<file path="config.mk">
export PLATFORM = ihp-sg13g2
export DESIGN_NAME = instr_stream_encoder
export DESIGN_NICKNAME = d
export VERILOG_FILES = /design/src/rtl/instr_stream_encoder.sv
export SDC_FILE = /design/constraint.sdc
export NUM_CORES = 1
export LEC_CHECK = 0
export BUFFER_PORTS_ARGS = -buffer_cell sg13g2_buf_2
export CAP_MARGIN = 20
export CORE_MARGIN = 24
export CORE_UTILIZATION = 37
export CTS_CLUSTER_DIAMETER = 150
export CTS_CLUSTER_SIZE = 7
export DETAILED_ROUTE_END_ITERATION = 6
export SYNTH_ARGS = -nofsm -noshare
export SYNTH_HDL_FRONTEND = slang
export SYNTH_SLANG_ARGS = --single-unit
</file>
<file path="constraint.sdc">
create_clock -name clk -period 1.4 [get_ports clk]
set_clock_uncertainty 0.2 [all_clocks]
set_input_delay 0.07 -clock clk [delete_from_list [all_inputs] [get_ports clk]]
set_output_delay 0.07 -clock clk [all_outputs]
set_load 0.01 [all_outputs]
</file>
<file path="src/rtl/instr_stream_encoder.sv">
// instr_stream_encoder
//   Packs decoded instruction fields into 32-bit ARM-format words and streams them, one per
//   cycle, into instruction memory starting at BASE_ADDR after each start pulse.
//
// Ports
//   clk, rst_n           clock, asynchronous active-low reset
//   start                one-cycle pulse; begins/restarts a load session
//   req_valid/req_ready  request handshake from the program loader
//   req_last             final request of the session
//   req_cond/op/funct/rn/rd/src2/imm24   decoded instruction fields
//   mem_we/addr/wdata    instruction-memory write port (registered, 1-cycle latency)
//   busy, done, full     session status (LOAD, DONE, count == DEPTH)
//   err                  sticky illegal-op flag for the current session
//   count                legal words written this session
module instr_stream_encoder #(
    parameter int unsigned DEPTH     = 64,
    parameter int unsigned ADDR_W    = 8,
    parameter int unsigned BASE_ADDR = 0
) (
    input  logic                           clk,
    input  logic                           rst_n,
    input  logic                           start,
    input  logic                           req_valid,
    output logic                           req_ready,
    input  logic                           req_last,
    input  logic [3:0]                     req_cond,
    input  logic [1:0]                     req_op,
    input  logic [5:0]                     req_funct,
    input  logic [3:0]                     req_rn,
    input  logic [3:0]                     req_rd,
    input  logic [11:0]                    req_src2,
    input  logic [23:0]                    req_imm24,
    output logic                           mem_we,
    output logic [ADDR_W-1:0]              mem_addr,
    output logic [31:0]                    mem_wdata,
    output logic                           busy,
    output logic                           done,
    output logic                           full,
    output logic                           err,
    output logic [$clog2(DEPTH+1)-1:0]     count
);

    localparam int unsigned CntW = $clog2(DEPTH + 1);

    typedef enum logic [1:0] {StIdle, StLoad, StDone} state_e;

    state_e              state;
    logic [ADDR_W-1:0]   ptr;
    logic [31:0]         word;
    logic                accept;
    logic                legal;

    assign busy  = (state == StLoad);
    assign done  = (state == StDone);
    assign full  = (count == CntW'(DEPTH));

    // start wins over a same-cycle request, so it must gate ready.
    assign req_ready = busy && !start && (count < CntW'(DEPTH));
    assign accept    = req_valid && req_ready;
    assign legal     = (req_op != 2'd3);

    always_comb begin
        word = '0;
        if (req_op == 2'd2) begin
            word = {req_cond, 2'b10, req_funct[5:4], req_imm24};
        end else begin
            word = {req_cond, req_op, req_funct, req_rn, req_rd, req_src2};
        end
    end

    always_ff @(posedge clk or negedge rst_n) begin
        if (!rst_n) begin
            state     <= StIdle;
            ptr       <= ADDR_W'(BASE_ADDR);
            count     <= '0;
            err       <= 1'b0;
            mem_we    <= 1'b0;
            mem_addr  <= '0;
            mem_wdata <= '0;
        end else begin
            mem_we <= 1'b0;
            if (start) begin
                state <= StLoad;
                ptr   <= ADDR_W'(BASE_ADDR);
                count <= '0;
                err   <= 1'b0;
            end else if (accept) begin
                if (legal) begin
                    mem_we    <= 1'b1;
                    mem_addr  <= ptr;
                    mem_wdata <= word;
                    ptr       <= ptr + ADDR_W'(4);
                    count     <= count + CntW'(1);
                end else begin
                    // Illegal op: handshake completes but nothing is written.
                    err <= 1'b1;
                end
                if (req_last || (legal && (count == CntW'(DEPTH - 1)))) begin
                    state <= StDone;
                end
            end
        end
    end

endmodule

</file>
==> results.yml, run 1 <==
floorplanning:
  tap_cells: 0
  die_h_um: 164
  pin_count: 114
  start_util_pct: 38.0
  die-area_sq_um: 27000
  die_w_um: 164
  core_sq_um: 13200
  rows: 30
synth:
  yosysWarnings: 1
  ys_top_cells_by_area: "dfrbpq_1 (54%), a221oi_1 (7.0%), o21ai_1 (6.9%), nor2_1 (4.6%), nand2b_1 (4.5%)"
  yosysTopAreaCell: "dfrbpq_1"
  synth_cells: 296
  synth_area_per_cell_sq_um: 16.9
  ys.flop_type: "dfrbpq_1"
  synth_top_area_share_pct: 53.8
  seq_area_frac_synth_pct: 53.8
  synth_area_sq_um: 5010
  synth.distinct_cells: 29
  ys_ff_latch: 55
timing:
  rsz0062_at_grt: "false"
  post-route-period-util_pct: 94.7
  relSlewSlack_pct: 92.5
  slew_viol_final: 0
  period_needed_ns: 1.33
  setup_viol: 0
  tightest_slew_ns: 0.187
  fmax_mhz: 754
  drv_fanout: 0
  hold_ws_ns: 0.0488
  finalHoldViolations: 0
power_and_ir_drop:
  peakVddDrop_v: 0.0124
  total_power_w: 0.00386
  power_density_nw_per_um2: 526
  p_leak_nw: 422
clock_tree:
  htreeDepth: 3
  cts.sinks: 55
  clk_pin_slew_ns: 0.05
  clkLatencyLatePin_ns: 0.23
  numCtsBuffers: 9
  clock_path_buffers: 2
  root_buffer: "buf_4"
  cts_tree: "done"
job:
  drv_cap: 0
grt:
  grt_pass1_wl_um: 19900
  grt_pass1_vias: 2867
  grt-ovfl-total: 0
  track_usage_pct: 6.69
  antenna_found_initial: 0
  grt_max_degree: 9
hold_path:
  holdPathStages: 5
  hp-class: "in2reg"
  min_to: "count[6]"
  hp-start: "start"
cells_and_area:
  diodes: 0
  fin_area_sq_um: 7350
  nNetsFinal: 565
  layout-drive-gt1-share_pct: 28.4
  syn_to_final_growth_pct: 46.7
  fin_cells: 503
worst_setup_path:
  rrSetupSlack_ns: 0.09
  crit_top_cell: "buf_2"
  rr_worst_depth: 6
  crit_chain: "dlygate4sd3_1 -> buf_2 -> nand2_1 -> nand4_1 -> buf_2 -> buf_2 -> nor3_1 -> nand2b_1"
  critPathMaxFanout: 8
  criticalPathCategory: "in2reg"
  r2r-start: "state[0]"
  cpPeakStageDelay_ns: 0.37
  critPathSlowestCell: "dlygate4sd3_1"
  critPathRequiredTime_ns: 1.32
  cp-end-kind: "flop"
  arrival_ns: 1.25
  start_kind: "input pin"
  r2r-end: "ptr[3]"
detailed_routing:
  drt-total-wl_um: 13400
  drc_errors: 0
  drtAntennaViolNets: 0
  avgRoutedWirePerCell_um: 26.7
  first_pass_iters: 4
  via_per_inst: 5.51
  num_vias: 2773
  drt_iter0_drc: 126
placement:
  place_area_sq_um: 6160
  portBuffers: 111
  dp_hpwl_um: 9930
  dp_cells: 426
  gp_congestion: 0.548
status:
  run_status: "completed"
==> cells by family after synthesis <==
| logic type | count (synthesis) | share of synthesized area [%] |
|---|---|---|
| and+or+nand+nor | 95 | 17.0 |
| AOI/OAI and AO/OA | 74 | 16.1 |
| buffers and inverters | 59 | 8.76 |
| DFF | 55 | 53.8 |
| muxes | 10 | 3.62 |
| xor gates and xnor gates | 2 | 0.580 |
| other | 1 | 0.145 |
==> metal layers <==
layer   routed length [um]  share of wire (%)  vias up  track usage (%)
Metal5                   0                  0        -                0
Metal4                 274                2.0        0                0
Metal3                6220                 46       60             11.2
Metal2                6940                 52     1251             16.1
Metal1                   -                  -     1462                -
==> report_power, final <==
| part | internal, W | switching [W] | total [W] |
|---|---|---|---|
| combinational | 0.000446 | 0.000344 | 0.000790 |
| sequential | 0.00241 | 0.0000981 | 0.00251 |
| clock | 0.000240 | 0.000328 | 0.000568 |
| total | 0.00309 | 0.000770 | 0.00386 |
==> how the worst max path moves through the flow <==
stage	cells past startpoint	slack, ns	end	from
floorplan	5	0.18	mem_wdata[0]	state[0]
CTS	8	0.01	count[0]	req_op[0]
detailed placement	5	-0.02	mem_wdata[17]	state[0]
global placement	5	0.008	mem_wdata[17]	state[0]
finish	8	0.07	ptr[3]	req_op[0]
global route	6	0.0007	ptr[3]	state[0]
==> cell usage after synthesis (all sizes together), types with 3 or more instances <==
| library cell | n |
|---|---|
| nor2 | 34 |
| o21ai | 38 |
| buf | 22 |
| dfrbpq | 55 |
| nand2b | 25 |
| nand4 | 5 |
| or3 | 7 |
| mux2 | 10 |
| and2 | 3 |
| a21oi | 11 |
| inv | 37 |
| a221oi | 24 |
| nand2 | 8 |
| nand3 | 3 |
==> sequential cells by signal (all words and copies together) (netlist names) <==
| register | flops |
|---|---|
| ptr | 6 |
| count | 7 |
| err | 1 |
| mem_addr | 6 |
| mem_wdata | 32 |
| state | 2 |
| mem_we | 1 |
==> metrics by stage <==
step	util [%]	TNS [ns]	worst slack, ns
detailed placement	46.7	-0.0334	-0.0173
CTS	55.5	0	0.0104
floorplan	-	0	0.184
global route	55.8	0	0.000705
global placement	46.7	0	0.00780
finish	55.8	0	0.0737
==> critical path, delay by kind of cell <==
family	cells	cell delay, ns
buffers and inverters	4	0.75
AND/OR/NAND/NOR	4	0.44
==> area by class of cell <==
| class | count | area, sq um |
|---|---|---|
| Clock buffer | 9 | 131 |
| Multi-Input combinational cell | 181 | 1870 |
| Fill cell | 710 | 5820 |
| Clock inverter | 1 | 5.44 |
| Timing Repair Buffer | 218 | 2430 |
| Inverter | 37 | 201 |
| Sequential cell | 55 | 2690 |
| Tie cell | 2 | 14.5 |
==> timing repair <==
action	CTS	global route
pin swaps	1	2
hold buffers	61	0
setup buffers	1	5
setup endpoints to repair	10	28
gates resized for setup	0	7
hold endpoints to repair	48	0
==> placed cells by master, fill, tap and decap left out, drive strengths merged <==
cell type	netlist	final
nand2b	25	25
or4	1	1
buf	22	166
nor3	1	1
nand2	8	8
dfrbpq	55	55
xnor2	2	2
or3	7	7
o21ai	38	38
and2	3	3
or2	2	2
nor4	1	1
nand4	5	5
dlygate4sd3	0	60
a21o	1	1
nand3	3	3
nor2b	2	2
inv	37	38
dlygate4sd2	0	1
a21oi	11	11
a221oi	24	24
and4	2	2
nor2	34	34
tielo	1	2
mux2	10	10
and3	1	1
No activity file was read; power rests on OpenSTA's default activity.
==> run 2: changes to the inputs <==
HOLD_SLACK_MARGIN = 0.08   (was unset)
==> run 2 against run 1 <==
  * The run now ends with hold timing unresolved
  * Sequential power about the same
  * Combinational power rose by 0.5%
  * Sequential cell count unchanged
  * Total power barely moved
  * Die area did not move
  * Critical path depth decreased by 2
  * Cell area rose by 0.67%
  * Hold slack got worse by 0.26 ns
  * Final cell count grew 0.60%
  * Count of clock-buffer cells in the layout stayed put
  * Critical endpoint is now mem_wdata[12]
  * Largest power group unchanged
==> results.yml, run 2 (same netlist as run 1, synthesis figures left out) <==
status:
  run_status: "finished with violations"
  violations: "hold timing"
grt:
  grt-ovfl-total: 0
  grt_pass1_wl_um: 19900
  grt_pass1_vias: 2864
  antenna_found_initial: 0
  track_usage_pct: 6.69
  grt_max_degree: 9
power_and_ir_drop:
  peakVddDrop_v: 0.0100
  power_density_nw_per_um2: 523
  p_leak_nw: 420
cells_and_area:
  top_register: "mem_wdata"
  largest_register_ffs: 32
  fillerInstances: 710
  post-route-util_pct: 56.2
  final_common_cell: "buf_2"
  nNetsFinal: 568
  mostFrequentLayoutCells: "buf_2 (125), dlygate4sd3_1 (64), dfrbpq_1 (55)"
  layout-drive-gt1-share_pct: 28.1
  diodes: 0
  syn_to_final_growth_pct: 47.7
  top_regs: "mem_wdata: 32 flops, count: 7 flops"
detailed_routing:
  first_pass_iters: 4
  avgRoutedWirePerCell_um: 26.5
  drt_iter0_drc: 118
  num_vias: 2767
  drtAntennaViolNets: 0
  drt-total-wl_um: 13400
  drc_errors: 0
  via_per_inst: 5.47
worst_setup_path:
  cp-end-kind: "flop"
  rrSetupSlack_ns: 0.10
  rr_worst_depth: 6
  r2r-end: "ptr[3]"
  r2r-start: "state[0]"
  start_kind: "input pin"
  critPathRequiredTime_ns: 1.29
  endpoint: "mem_wdata[12]"
  critPathMaxFanout: 8
  cp-startpoint: "req_op[1]"
  arrival_ns: 1.20
  criticalPathCategory: "in2reg"
floorplanning:
  die_h_um: 164
  rows: 30
  die_w_um: 164
  core_sq_um: 13200
  start_util_pct: 38.0
  tap_cells: 0
  pin_count: 114
  die-area_sq_um: 27000
timing:
  fmax_mhz: 761
  slew_viol_final: 0
  hold_ws_ns: -0.208
  post-route-period-util_pct: 93.9
  relSlewSlack_pct: 92.5
  period_needed_ns: 1.31
  drv_fanout: 0
  tightest_slew_ns: 0.188
  finalHoldViolations: 2
  setup_viol: 0
  setup_ws_ns: 0.0853
placement:
  pre_cts_slack_ns: -0.0173
  dp_hpwl_um: 9930
  portBuffers: 111
  gp_congestion: 0.548
clock_tree:
  root_buffer: "buf_4"
  clkLatencyLatePin_ns: 0.23
  numCtsBuffers: 9
  cts.sinks: 55
  htreeDepth: 3
  cts_tree: "done"
  clk_pin_slew_ns: 0.05
  clock_path_buffers: 2
job:
  drv_cap: 0
hold_path:
  hp-class: "in2reg"
  hp-start: "start"
==> run 2: changes by cell type in the layout (fill, tap and decap cells not counted), sizes merged <==
cell / before / now
dlygate4sd2: 1 / 0
dlygate4sd3: 60 / 64
==> run 2: layer usage <==
layer,global-route usage (%),wire length (um)
Metal2,16.2,6970
Metal3,11.1,6180
Metal4,0,221
Metal5,0,20
==> run 2: worst max-delay path, cell delays in order <==
cell           delay (ns)
dlygate4sd3_1        0.36
buf_2                0.09
buf_1                0.14
buf_1                0.18
buf_1                0.18
a221oi_1             0.17
==> run 2: repair_timing <==
item,4_1_cts,5_1_grt
gates cloned,0,0
hold buffers,63,1
pin swaps,1,2
gates resized for setup,0,5
endpoints found under the hold margin,64,4
setup buffers,1,5
setup endpoints to repair,10,25
==> run 2: how the worst min path moves through the flow <==
stage	endpoint	slack (ns)	cells after the start
2_1_floorplan	count[0]	-0.03	0
4_1_cts	err	-0.22	2
3_5_place_dp	err	0.04	2
3_3_place_gp	err	0.04	2
5_1_grt	err	-0.23	2
6_report	err	-0.21	2
==> run 2: area by class of cell <==
cell class	count	area, sq um	area share (%)
sequential	55	2690	36.4
inverter	37	201	2.72
multi-input combinational	181	1870	25.3
timing repair buffer	221	2480	33.6
tie	2	14.5	0.196
clock buffer	9	131	1.77
clock inverter	1	5.44	0.0736
==> run 2: power breakdown <==
group | internal, W | switching [W]
sequential | 0.00241 | 0.0000979
clock | 0.000240 | 0.000327
combinational | 0.000451 | 0.000343
==> run 2: stage by stage <==
step                      setup TNS [ns]  total power, W  std cells  cell area [sq um]  hold WS, ns
after floorplan                        0         0.00285        297               5020      -0.0330
after global placement                 0         0.00320        426               6160       0.0369
after detailed placement         -0.0334         0.00322        426               6160       0.0363
after CTS                              0         0.00389        500               7340       -0.219
after global routing            -0.00451         0.00405        506               7400       -0.229
final                                  0         0.00387        506               7400       -0.208
==> run 3: changes to the inputs <==
clock period = 1.47 ns   (was 1.4 ns; I/O delays follow)
==> run 3 against run 2 <==
  * The flow now finishes without violations
  * Cell area is 2.5% lower
  * Clock power is 5.8% lower
  * Worst setup slack better by 0.0060 ns
  * Critical path depth grew 2
  * Non-clock buffer count decreased by 12
  * Count of clock-buffer cells in the layout is the same
  * Largest cell class unchanged
==> results.yml, run 3 (same netlist as run 1, synthesis figures left out) <==
job:
  drv_cap: 0
detailed_routing:
  drtAntennaViolNets: 0
  drt_iter0_drc: 164
  num_vias: 2796
  via_per_inst: 5.66
  first_pass_iters: 4
  avgRoutedWirePerCell_um: 27.7
  drt-total-wl_um: 13700
  drc_errors: 0
clock_tree:
  cts_tree: "done"
  root_buffer: "buf_4"
  htreeDepth: 3
  postCtsSetupBuffers: 0
  clkLatencyLatePin_ns: 0.23
  clock_path_buffers: 2
  cts.sinks: 55
  numCtsBuffers: 9
  clk_pin_slew_ns: 0.05
cells_and_area:
  fin_area_sq_um: 7220
  layout-drive-gt1-share_pct: 27.5
  diodes: 0
  mostFrequentLayoutCells: "buf_2 (121), dlygate4sd3_1 (60), dfrbpq_1 (55)"
  final_common_cell: "buf_2"
  syn_to_final_growth_pct: 44.1
  nNetsFinal: 556
  top_register: "mem_wdata"
  top_regs: "mem_wdata: 32 flops, count: 7 flops"
  largest_register_ffs: 32
worst_setup_path:
  critPathMaxFanout: 8
  start_kind: "input pin"
  cpPeakStageDelay_ns: 0.38
  crit_chain: "dlygate4sd3_1 -> buf_2 -> nand2_1 -> nand4_1 -> buf_4 -> buf_1 -> or3_1 -> a21oi_1"
  arrival_ns: 1.27
  critPathSlowestCell: "dlygate4sd3_1"
  criticalPathCategory: "in2reg"
  path_buf_inv: 4
  cp_top_family: "buffers and inverters"
  critPathRequiredTime_ns: 1.36
  cp-end-kind: "flop"
power_and_ir_drop:
  total_power_w: 0.00367
  power_density_nw_per_um2: 509
  p_leak_nw: 430
  peakVddDrop_v: 0.0106
floorplanning:
  die_w_um: 164
  start_util_pct: 38.0
  die-area_sq_um: 27000
  tap_cells: 0
  core_sq_um: 13200
  rows: 30
  pin_count: 114
  die_h_um: 164
timing:
  period_needed_ns: 1.38
  tightest_slew_ns: 0.208
  slew_viol_final: 0
  setup_viol: 0
  setup_tns_ns: 0
  finalHoldViolations: 0
  relSlewSlack_pct: 91.7
  post-route-period-util_pct: 93.8
  hold_ws_ns: 0.0926
  fmax_mhz: 725
  rsz0062_at_grt: "false"
  drv_fanout: 0
grt:
  use_metal2_pct: 17.1
  antenna_found_initial: 0
  track_usage_pct: 6.87
  grt-ovfl-total: 0
  grt_pass1_vias: 2934
  grt_max_degree: 9
  metal3_usage_pct: 10.8
  use_metal4_pct: 0.423
  grt_pass1_wl_um: 20700
  grt.busiest_layer: "Metal2"
placement:
  portBuffers: 111
  dp_hpwl_um: 10100
  place_area_sq_um: 6080
  gp_congestion: 0.545
hold_path:
  hp-class: "reg2reg"
status:
  run_status: "completed"
## run 3: power by group
part | total (W) | internal (W) | switching, W
sequential | 0.00240 | 0.00229 | 0.000104
combinational | 0.000738 | 0.000410 | 0.000328
clock | 0.000534 | 0.000228 | 0.000306
## run 3: through the flow
step	cells	worst slack, ns	util, %
global placement	424	0.169	46.2
finish	494	0.0913	54.8
CTS	494	0.0555	54.7
global route	494	0.00356	54.8
floorplan	297	0.254	-
detailed placement	424	0.113	46.2
## run 3: area by class of cell
class / instances / area [sq um]
Fill cell: 705 / 5950
Sequential cell: 55 / 2690
Timing Repair Buffer: 209 / 2300
Multi-Input combinational cell: 181 / 1870
Inverter: 37 / 201
Clock buffer: 9 / 131
Tie cell: 2 / 14.5
Clock inverter: 1 / 5.44
## run 3: timing repair
item / CTS / global route
gates resized for setup: 0 / 6
endpoints found under the setup margin: 0 / 14
hold endpoints to repair: 63 / 0
hold buffers: 60 / 0
## run 3: path summary, 6_finish.rpt
check / from / to / slack [ns] / cells after the start
max in group asynchronous: rst_n / count[0] / 0.39 / 4
worst min-delay path: mem_addr[7] / mem_addr[7] / 0.09 / 2
worst min register to register: mem_addr[7] / mem_addr[7] / 0.09 / 2
min in group asynchronous: rst_n / mem_addr[5] / 0.24 / 2
worst max-delay path: req_op[0] / count[3] / 0.09 / 8
worst max register to register: state[0] / count[3] / 0.14 / 6
## run 3: metal layers
layer | vias to the layer above | part of all wire (%) | wire length [um]
Metal5 | - | 0 | 0
Metal2 | 1298 | 52 | 7170
Metal4 | 0 | 2.2 | 297
Metal3 | 49 | 45 | 6200
Metal1 | 1449 | - | -
## run 3: worst min-delay path, stage by stage, from the launching register on
cell and delay [ns]:
dfrbpq_1 0.19, nand2_1 0.04, o21ai_1 0.04
